$ cat src/rtl/uart_pkg.sv
// Shared definitions for the ASCII register-access UART encoder and decoder:
// state encodings, frame types, ASCII constants and frame lengths.
package uart_pkg;

    typedef enum logic [1:0] {
        ST_IDLE = 2'd0,
        ST_SEND = 2'd1,
        ST_STOP = 2'd2
    } enc_state_e;

    typedef enum logic [1:0] {
        FR_NONE  = 2'd0,
        FR_FAIL  = 2'd1,
        FR_READ  = 2'd2,
        FR_WRITE = 2'd3
    } frame_e;

    localparam logic [7:0] ASC_R      = 8'h52;
    localparam logic [7:0] ASC_W      = 8'h57;
    localparam logic [7:0] ASC_F      = 8'h46;
    localparam logic [7:0] ASC_CR     = 8'h0D;
    localparam logic [7:0] ASC_LF     = 8'h0A;
    localparam logic [7:0] ASC_DIGIT0 = 8'h30;
    localparam logic [7:0] ASC_ALPHA_A = 8'h41;

    // Frame body lengths (type char plus hex chars), terminator excluded.
    localparam logic [3:0] LEN_FAIL  = 4'd1;
    localparam logic [3:0] LEN_READ  = 4'd11;
    localparam logic [3:0] LEN_WRITE = 4'd3;
    localparam logic [3:0] LEN_EOL   = 4'd2;

    function automatic logic [3:0] body_len(input frame_e t);
        case (t)
            FR_READ:  body_len = LEN_READ;
            FR_WRITE: body_len = LEN_WRITE;
            default:  body_len = LEN_FAIL;
        endcase
    endfunction

    function automatic logic [3:0] frame_len(input frame_e t, input bit eol);
        frame_len = body_len(t) + (eol ? LEN_EOL : 4'd0);
    endfunction

endpackage

$ cat src/rtl/uart_hex2asc.sv
// Combinational nibble to uppercase ASCII hex character converter.
module uart_hex2asc
    import uart_pkg::*;
(
    input  logic [3:0] nib_i,
    output logic [7:0] asc_o
);

    always_comb begin
        if (nib_i < 4'd10) begin
            asc_o = ASC_DIGIT0 + {4'h0, nib_i};
        end else begin
            asc_o = ASC_ALPHA_A + {4'h0, nib_i} - 8'd10;
        end
    end

endmodule

$ cat src/rtl/uart_enc.sv
// Frame encoder: turns a read/write/fail response request into an ASCII byte
// stream ('R'/'W'/'F', hex address/data, optional CR LF) on a valid/ready sink.
module uart_enc
    import uart_pkg::*;
#(
    parameter bit EOL_EN = 1'b1
) (
    input  logic        CLK,
    input  logic        RST,
    input  logic        START,
    input  logic        STATE_R_IN,
    input  logic        STATE_W_IN,
    input  logic        FAIL_IN,
    input  logic [7:0]  ADDR_IN,
    input  logic [31:0] DATA_IN,
    input  logic        TX_READY,
    output logic [7:0]  TX_DATA,
    output logic        TX_VALID,
    output logic        BUSY,
    output logic        DONE
);

    enc_state_e  state_q, state_d;
    frame_e      type_q, type_d, req_type;
    logic [3:0]  idx_q, idx_d;
    logic [7:0]  addr_q, addr_d;
    logic [31:0] data_q, data_d;
    logic [3:0]  nib;
    logic [3:0]  body;
    logic [3:0]  last_idx;
    logic [7:0]  hex_asc;
    logic [7:0]  byte_sel;

    always_ff @(posedge CLK or posedge RST) begin
        if (RST) begin
            state_q <= ST_IDLE;
            type_q  <= FR_NONE;
            idx_q   <= '0;
            addr_q  <= '0;
            data_q  <= '0;
        end else begin
            state_q <= state_d;
            type_q  <= type_d;
            idx_q   <= idx_d;
            addr_q  <= addr_d;
            data_q  <= data_d;
        end
    end

    always_comb begin
        if (FAIL_IN)                    req_type = FR_FAIL;
        else if (STATE_R_IN && !STATE_W_IN) req_type = FR_READ;
        else if (STATE_W_IN && !STATE_R_IN) req_type = FR_WRITE;
        else                            req_type = FR_NONE;
    end

    // Index 1-2 select address nibbles, 3-10 data nibbles, MS nibble first.
    always_comb begin
        case (idx_q)
            4'd1:    nib = addr_q[7:4];
            4'd2:    nib = addr_q[3:0];
            4'd3:    nib = data_q[31:28];
            4'd4:    nib = data_q[27:24];
            4'd5:    nib = data_q[23:20];
            4'd6:    nib = data_q[19:16];
            4'd7:    nib = data_q[15:12];
            4'd8:    nib = data_q[11:8];
            4'd9:    nib = data_q[7:4];
            4'd10:   nib = data_q[3:0];
            default: nib = '0;
        endcase
    end

    uart_hex2asc u_hex2asc (
        .nib_i (nib),
        .asc_o (hex_asc)
    );

    assign body     = body_len(type_q);
    assign last_idx = frame_len(type_q, EOL_EN) - 4'd1;

    always_comb begin
        if (idx_q == 4'd0) begin
            case (type_q)
                FR_READ:  byte_sel = ASC_R;
                FR_WRITE: byte_sel = ASC_W;
                default:  byte_sel = ASC_F;
            endcase
        end else if (idx_q < body) begin
            byte_sel = hex_asc;
        end else if (idx_q == body) begin
            byte_sel = ASC_CR;
        end else begin
            byte_sel = ASC_LF;
        end
    end

    always_comb begin
        state_d  = state_q;
        type_d   = type_q;
        idx_d    = idx_q;
        addr_d   = addr_q;
        data_d   = data_q;
        TX_DATA  = '0;
        TX_VALID = 1'b0;
        BUSY     = 1'b1;
        DONE     = 1'b0;
        case (state_q)
            ST_IDLE: begin
                BUSY = 1'b0;
                if (START && req_type != FR_NONE) begin
                    state_d = ST_SEND;
                    type_d  = req_type;
                    addr_d  = ADDR_IN;
                    data_d  = DATA_IN;
                    idx_d   = '0;
                end
            end
            ST_SEND: begin
                TX_VALID = 1'b1;
                TX_DATA  = byte_sel;
                if (TX_READY) begin
                    if (idx_q == last_idx) begin
                        state_d = ST_STOP;
                        idx_d   = '0;
                    end else begin
                        idx_d = idx_q + 4'd1;
                    end
                end
            end
            ST_STOP: begin
                DONE    = 1'b1;
                state_d = ST_IDLE;
                type_d  = FR_NONE;
                idx_d   = '0;
                addr_d  = '0;
                data_d  = '0;
            end
            default: begin
                state_d = ST_IDLE;
                type_d  = FR_NONE;
                idx_d   = '0;
                addr_d  = '0;
                data_d  = '0;
            end
        endcase
    end

endmodule

$ cat config.mk
export PLATFORM = ihp-sg13g2
export DESIGN_NAME = uart_enc
export DESIGN_NICKNAME = d
export VERILOG_FILES = /design/src/rtl/uart_pkg.sv /design/src/rtl/uart_hex2asc.sv /design/src/rtl/uart_enc.sv
export SDC_FILE = /design/constraint.sdc
export NUM_CORES = 1
export LEC_CHECK = 0
export BUFFER_PORTS_ARGS = -buffer_cell sg13g2_buf_4
export CAP_MARGIN = 10
export CORE_ASPECT_RATIO = 0.8
export CORE_MARGIN = 35
export CORE_UTILIZATION = 52
export CTS_BUF_LIST = sg13g2_buf_8
export DETAILED_ROUTE_END_ITERATION = 7
export PLACE_DENSITY = 0.76
export SYNTH_ARGS = -nofsm -noshare
export SYNTH_HDL_FRONTEND = slang
export SYNTH_HIERARCHICAL = 1
export SYNTH_SLANG_ARGS = --single-unit
$ cat constraint.sdc
create_clock -name CLK -period 2.03 [get_ports CLK]
set_clock_uncertainty 0.1 [all_clocks]
set_input_delay 0.609 -clock CLK [delete_from_list [all_inputs] [get_ports CLK]]
set_output_delay 0.609 -clock CLK [all_outputs]
set_load 0.1 [all_outputs]
==> run_results.csv, run 1 <==
group,metric,value,unit
sta,drv_fanout,0,
grt,grt_pass1_wl,18.19,mm
die,die_area,29110,um^2
sta,fin_crit_sh,117.8,%
setup_path,crit_path_start_kind,"register",
sta,relSlewSlack,83.01,%
setup_path,cp_max_fo,6,
finish,syn_to_final_growth,28.07,%
logic_synthesis,yosysUniqueCellTypes,32,
logic_synthesis,synth_common_cells,"and2_1 (50), dfrbpq_1 (48), a21o_1 (42), nand3_1 (25), nor2b_1 (15)",
grt,top_usage_layer,"Metal2",
route,drtIter0Drc,151,
sta,fmax,418.3,MHz
route,drcViolationCount,0,
sta,drv_slew,0,
die,pin_count,58,
sta,rsz0062_at_grt,"true",
logic_synthesis,syn-cell-area,5236,um^2
logic_synthesis,yosysSeqAreaShare,44.91,%
clocking,cts_tree,"done",
run_status,violations,"setup timing",
power_and_ir_drop,p_per_area,684.7,nW/um^2
logic_synthesis,yosysTopAreaCell,"dfrbpq_1",
setup_path,regToRegEndpoint,"data_q[19]$_DFFE_PP0P_",
setup_path,cpPeakStageDelay,230,ps
power_and_ir_drop,p_leak,243.7,nW
logic_synthesis,ys_top_cells_by_area,"dfrbpq_1 (45%), a21o_1 (10%), and2_1 (8.7%), nand3_1 (4.3%), mux2_1 (4.2%)",
clocking,clock_sinks,48,
finish,fin_area,6706,um^2
route,drt-pass1-iter-count,4,
logic_synthesis,synthesis.nets,359,
clocking,hold_buffers,0,
hold_path,hp-class,"register to register",
finish,num_antenna_cells,0,
grt,metal3_usage,8.899,%
setup_path,regToRegStartpoint,"state_q[0]$_DFFE_PP0P_",
die,rows,23,
setup_path,reg2reg_depth,7,
logic_synthesis,synth_cells,312,
power_and_ir_drop,p_total,4.591,mW
sta,finalWorstPathRequiredPeriod,2391,ps
power_and_ir_drop,ir_worst_vdd,8.166,mV
route,vias,2630,
route,wl_per_cell,27.54,um
logic_synthesis,yosysWarnings,4,
route,antenna_left,0,
grt,grt_max_degree,9,
sta,whs,211.8,ps
setup_path,endpoint,"TX_DATA[1]",
placement,numPortBuffers,56,
clocking,cts_made_buffers,9,
sta,setup_viol,7,
logic_synthesis,synth_ff_type,"dfrbpq_1",
die,die_y,159.8,um
setup_path,critical_path_buf_inv_count,3,
grt,gr-total-overflow,0,
finish,finalNonFillerCells,429,
setup_path,crit_arrival,1680,ps
logic_synthesis,syn_area_per_cell,16.78,um^2
placement,place.gp.congestion,0.5030,
setup_path,r2r_setup_slack,640,ps
sta,layout_setup_ws,-360.7,ps
logic_synthesis,ys_ff_latch,48,
route,wl,11.81,mm
setup_path,endpoint_kind,"output pin",
logic_synthesis,synth.top_cell.area_share,44.91,%
placement,hpwl,9.476,mm
flow_run,max-cap-violations,0,
grt,grt_use_metal4,0,%
placement,dpl.cell_count,411,
die,core,9723,um^2
clocking,cts_buffer_depth,2,
logic_synthesis,synth.most_common_cell,"and2_1",
setup_path,critPathSlowestCell,"a221oi_1",
clocking,h-tree-depth,3,
placement,post-place-ws,-189.4,ps
die,fp.dieW,182.2,um
clocking,clkLatencyLatePin,170,ps
setup_path,worstSetupPathDepth,11,
grt,gr-usage-metal2,13.03,%
die,nWellTaps,0,
clocking,clkTransAtPathRegs,30,ps
setup_path,cp_top_family,"compound AO/OA/AOI/OAI gates",
sta,tns,-2173,ps
setup_path,path_cells,"buf_8 > mux2_1 > a22oi_1 > mux2_1 > a221oi_1 > buf_1 > nor2b_1 > mux2_1 > nor2_1 > a221oi_1 > buf_8",
setup_path,required,1320,ps
grt,grt_pass1_vias,2776,
finish,fin_util,68.97,%
setup_path,crit_type,"register to output pin",
grt,track_usage,5.382,%
finish,drive_gt1_share,23.08,%
clocking,cts_root_buf,"buf_8",
sta,tightest_slew,426.1,ps
run_status,status,"finished, violations left",
finish,fin_nets,471,
die,start_util,53.85,%
placement,post_dp_cell_area,6325,um^2
sta,hold_viol,0,
grt,antenna_found_initial,0,
setup_path,cp-startpoint,"idx_q[1]$_DFFE_PP0P_",
setup_path,crit_top_cell,"mux2_1",
finish,nFillCells,454,
route,vias_per_cell,6.131,
## timing repair
action	4_1_cts	5_1_grt
resized for setup	12	6
pin swaps	9	4
endpoints found under the setup margin	7	7
setup buffers	1	1
## state kept, by name, summed over array words and instances (netlist names)
signal,flops
state_q,2
data_q,32
addr_q,8
type_q,2
idx_q,4
## power by group
group	internal [mW]	switching, mW
clock	0.336	0.242
combinational	0.998	1.08
sequential	1.78	0.157
## per-layer routing
layer	vias up	wire length [um]
Metal5	-	0
Metal4	0	349
Metal3	64	5380
Metal2	1213	6083
Metal1	1353	-
## cells in the final DEF (no fill, tap or decap), types with 5 or more instances in the layout
cell / instances
buf_1: 52
and2_1: 50
buf_4: 50
dfrbpq_1: 44
a21o_1: 42
nand3_1: 25
buf_8: 24
inv_1: 17
nor2b_1: 12
mux2_1: 12
o21ai_1: 11
a21oi_1: 10
nor2_1: 7
buf_2: 7
a22oi_1: 6
nor3_1: 6
a221oi_1: 5
nand3b_1: 5
nand4_1: 5
## worst register-to-register path, delay by kind of cell, from the launching register on
| kind | cells | stage delay (ps) |
|---|---|---|
| AND/OR/NAND/NOR | 2 | 190 |
| buffers and inverters | 3 | 590 |
| AO/OA/AOI/OAI | 2 | 220 |
| flip-flops | 1 | 180 |
## area by class of cell
type,count,area [um^2],area share (%)
Clock buffer,9,212.3,3.166
Clock inverter,7,38.10,0.5682
Tie cell,1,7.258,0.1082
Inverter,12,68.95,1.028
Timing Repair Buffer,124,1520,22.67
Sequential cell,48,2359,35.17
Multi-Input combinational cell,228,2500,37.28
## cells by family (layout without fill, tap and decap cells)
kind of cell,Yosys count,count (layout),synth area share (%)
and+or+nand+nor,134,134,24.19
AOI/OAI and AO/OA,78,78,17.15
DFF,48,48,44.91
buffers and inverters,35,152,7.901
muxes,13,13,4.886
xor gates and xnor gates,3,3,0.8316
other,1,1,0.1386
## how the worst min path moves through the flow
| stage | start | slack [ps] | cells after the start | end |
|---|---|---|---|---|
| after global routing | state_q[1]$_DFFE_PP0P_ | 240 | 1 | state_q[0]$_DFFE_PP0P_ |
| after detailed placement | state_q[1]$_DFFE_PP0P_ | 210 | 1 | state_q[0]$_DFFE_PP0P_ |
| final | state_q[1]$_DFFE_PP0P_ | 210 | 1 | state_q[0]$_DFFE_PP0P_ |
| after CTS | state_q[1]$_DFFE_PP0P_ | 220 | 1 | state_q[0]$_DFFE_PP0P_ |
| after floorplan | state_q[1]$_DFFE_PP0P_ | 170 | 1 | state_q[0]$_DFFE_PP0P_ |
| after global placement | state_q[1]$_DFFE_PP0P_ | 200 | 1 | state_q[0]$_DFFE_PP0P_ |
(Power assumes the default switching activity.)
==> run 2: changes to the inputs <==
--- a/config.mk
+++ b/config.mk
@@ -13,6 +13,7 @@
 export CTS_BUF_LIST = sg13g2_buf_8
 export DETAILED_ROUTE_END_ITERATION = 7
 export PLACE_DENSITY = 0.76
+export SKIP_CTS_REPAIR_TIMING = 1
 export SYNTH_ARGS = -nofsm -noshare
 export SYNTH_HDL_FRONTEND = slang
 export SYNTH_HIERARCHICAL = 1
==> constraint.sdc (replaced) <==
create_clock -name CLK -period 2.03 [get_ports CLK]
set_clock_uncertainty 0.1 [all_clocks]
set_input_delay 0.609 -clock CLK [delete_from_list [all_inputs] [get_ports CLK]]
set_output_delay 0.609 -clock CLK [all_outputs]
set_load 0.02 [all_outputs]
==> run_results.csv, run 2 (synthesized netlist as in run 1, its figures left out) <==
group,metric,value,unit
setup_path,crit_arrival,1590,ps
clocking,cts_tree,"done",
grt,grt_pass1_vias,2722,
clocking,cts_root_buf,"buf_8",
die,nWellTaps,0,
setup_path,cp_max_fo,7,
run_status,violations,"setup timing",
route,drt-pass1-iter-count,4,
placement,numPortBuffers,56,
finish,fin_nets,474,
route,drcViolationCount,0,
placement,place.gp.congestion,0.5062,
power_and_ir_drop,p_total,4.180,mW
clocking,cts_buffer_depth,2,
sta,fin_crit_sh,113.2,%
die,rows,23,
power_and_ir_drop,p_per_area,637.6,nW/um^2
route,wl_per_cell,26.87,um
die,fp.dieW,182.2,um
sta,drv_fanout,0,
route,wl_metal3,5.254,mm
setup_path,cp_top_family,"compound AO/OA/AOI/OAI gates",
sta,drv_slew,0,
grt,track_usage,5.320,%
finish,largest_reg_flops,32,
route,wl_metal2,6.176,mm
run_status,status,"finished, violations left",
finish,final_common_cell,"buf_1",
sta,finalWorstPathRequiredPeriod,2297,ps
sta,tns,-1587,ps
finish,syn_to_final_growth,25.19,%
sta,relSlewSlack,90.15,%
hold_path,hp-class,"register to register",
route,vias,2529,
finish,num_antenna_cells,0,
finish,fin_util,67.42,%
die,die_y,159.8,um
clocking,clkTransAtPathRegs,30,ps
clocking,cts_made_buffers,9,
finish,largest_register,"data_q",
setup_path,required,1320,ps
sta,fmax,435.3,MHz
setup_path,crit_type,"register to output pin",
clocking,clkLatencyLatePin,180,ps
route,vias_per_cell,5.854,
die,start_util,53.85,%
die,die_area,29110,um^2
route,antenna_left,0,
finish,reg_top3,"data_q: 32 flops, addr_q: 8 flops, idx_q: 4 flops",
setup_path,crit_path_start_kind,"register",
sta,hold_viol,0,
grt,antenna_found_initial,0,
die,core,9723,um^2
sta,setup_viol,7,
grt,grt_pass1_wl,17.71,mm
route,wl,11.61,mm
sta,tightest_slew,247.0,ps
power_and_ir_drop,ir_worst_vdd,9.358,mV
sta,layout_setup_ws,-267.5,ps
clocking,clock_sinks,48,
route,drtIter0Drc,103,
grt,gr-total-overflow,0,
grt,grt_max_degree,9,
setup_path,critical_path_buf_inv_count,4,
finish,drive_gt1_share,20.83,%
setup_path,path_cells,"buf_2 > nor2b_2 > a221oi_1 > mux2_1 > a221oi_1 > buf_2 > o21ai_1 > buf_1 > nand3_1 > a21oi_2 > buf_8",
die,pin_count,58,
setup_path,endpoint_kind,"output pin",
clocking,h-tree-depth,3,
setup_path,critPathSlowestCell,"dfrbpq_2",
power_and_ir_drop,p_leak,241.0,nW
flow_run,max-cap-violations,0,
sta,rsz0062_at_grt,"true",
placement,hpwl,9.420,mm
setup_path,cpPeakStageDelay,220,ps
route,dr_wl_metal4,176,um
finish,final_cell_mix,"buf_1 (57), buf_4 (55), and2_1 (50)",
==> run 2: report_power, final <==
part,switching [mW],internal (mW),total (mW)
clock,0.243,0.336,0.579
combinational,0.775,0.883,1.66
sequential,0.168,1.78,1.94
total,1.19,2.99,4.18
==> run 2: path summary, 6_finish.rpt <==
path / startpoint / to / slack, ps / depth (start not counted)
max: idx_q[1]$_DFFE_PP0P_ / TX_DATA[4] / -270 / 11
min in group asynchronous: RST / data_q[8]$_DFFE_PP0P_ / 700 / 2
min reg2reg: state_q[1]$_DFFE_PP0P_ / state_q[0]$_DFFE_PP0P_ / 230 / 1
max reg2reg: idx_q[3]$_DFFE_PP0P_ / state_q[1]$_DFFE_PP0P_ / 590 / 7
max in group asynchronous: RST / idx_q[3]$_DFFE_PP0P_ / 730 / 4
min: state_q[1]$_DFFE_PP0P_ / state_q[0]$_DFFE_PP0P_ / 230 / 1
==> run 2: layer usage <==
metal | part of all wire, % | vias up | global-route usage (%)
Metal5 | 0 | - | 0
Metal3 | 45 | 50 | 8.946
Metal2 | 53 | 1116 | 12.69
Metal4 | 1.5 | 0 | 0
Metal1 | - | 1363 | -
==> run 2: through the flow <==
step                hold slack [ps]  cells  area (um^2)  setup WS (ps)
finish                        226.8    432         6555         -267.5
detailed placement            216.2    410         6222         -140.8
global route                  247.8    432         6555         -390.3
CTS                           225.8    426         6472         -331.4
floorplan                     169.9    312         5276         -11.47
global placement              202.4    410         6222         -95.21
==> run 2: layout make-up <==
| class | count | area (um^2) |
|---|---|---|
| Sequential cell | 48 | 2357 |
| Multi-Input combinational cell | 228 | 2484 |
| Clock buffer | 9 | 212.3 |
| Fill cell | 500 | 3168 |
| Clock inverter | 7 | 38.10 |
| Inverter | 12 | 65.32 |
| Timing Repair Buffer | 127 | 1392 |
| Tie cell | 1 | 7.258 |
==> run 2: worst reg2reg max path, stage delays in order (launching register included) <==
cell      delay, ps
dfrbpq_1        270
buf_1           120
buf_1           160
buf_1           150
xor2_1          140
nand4_1         160
a21oi_1         120
and2_1          110
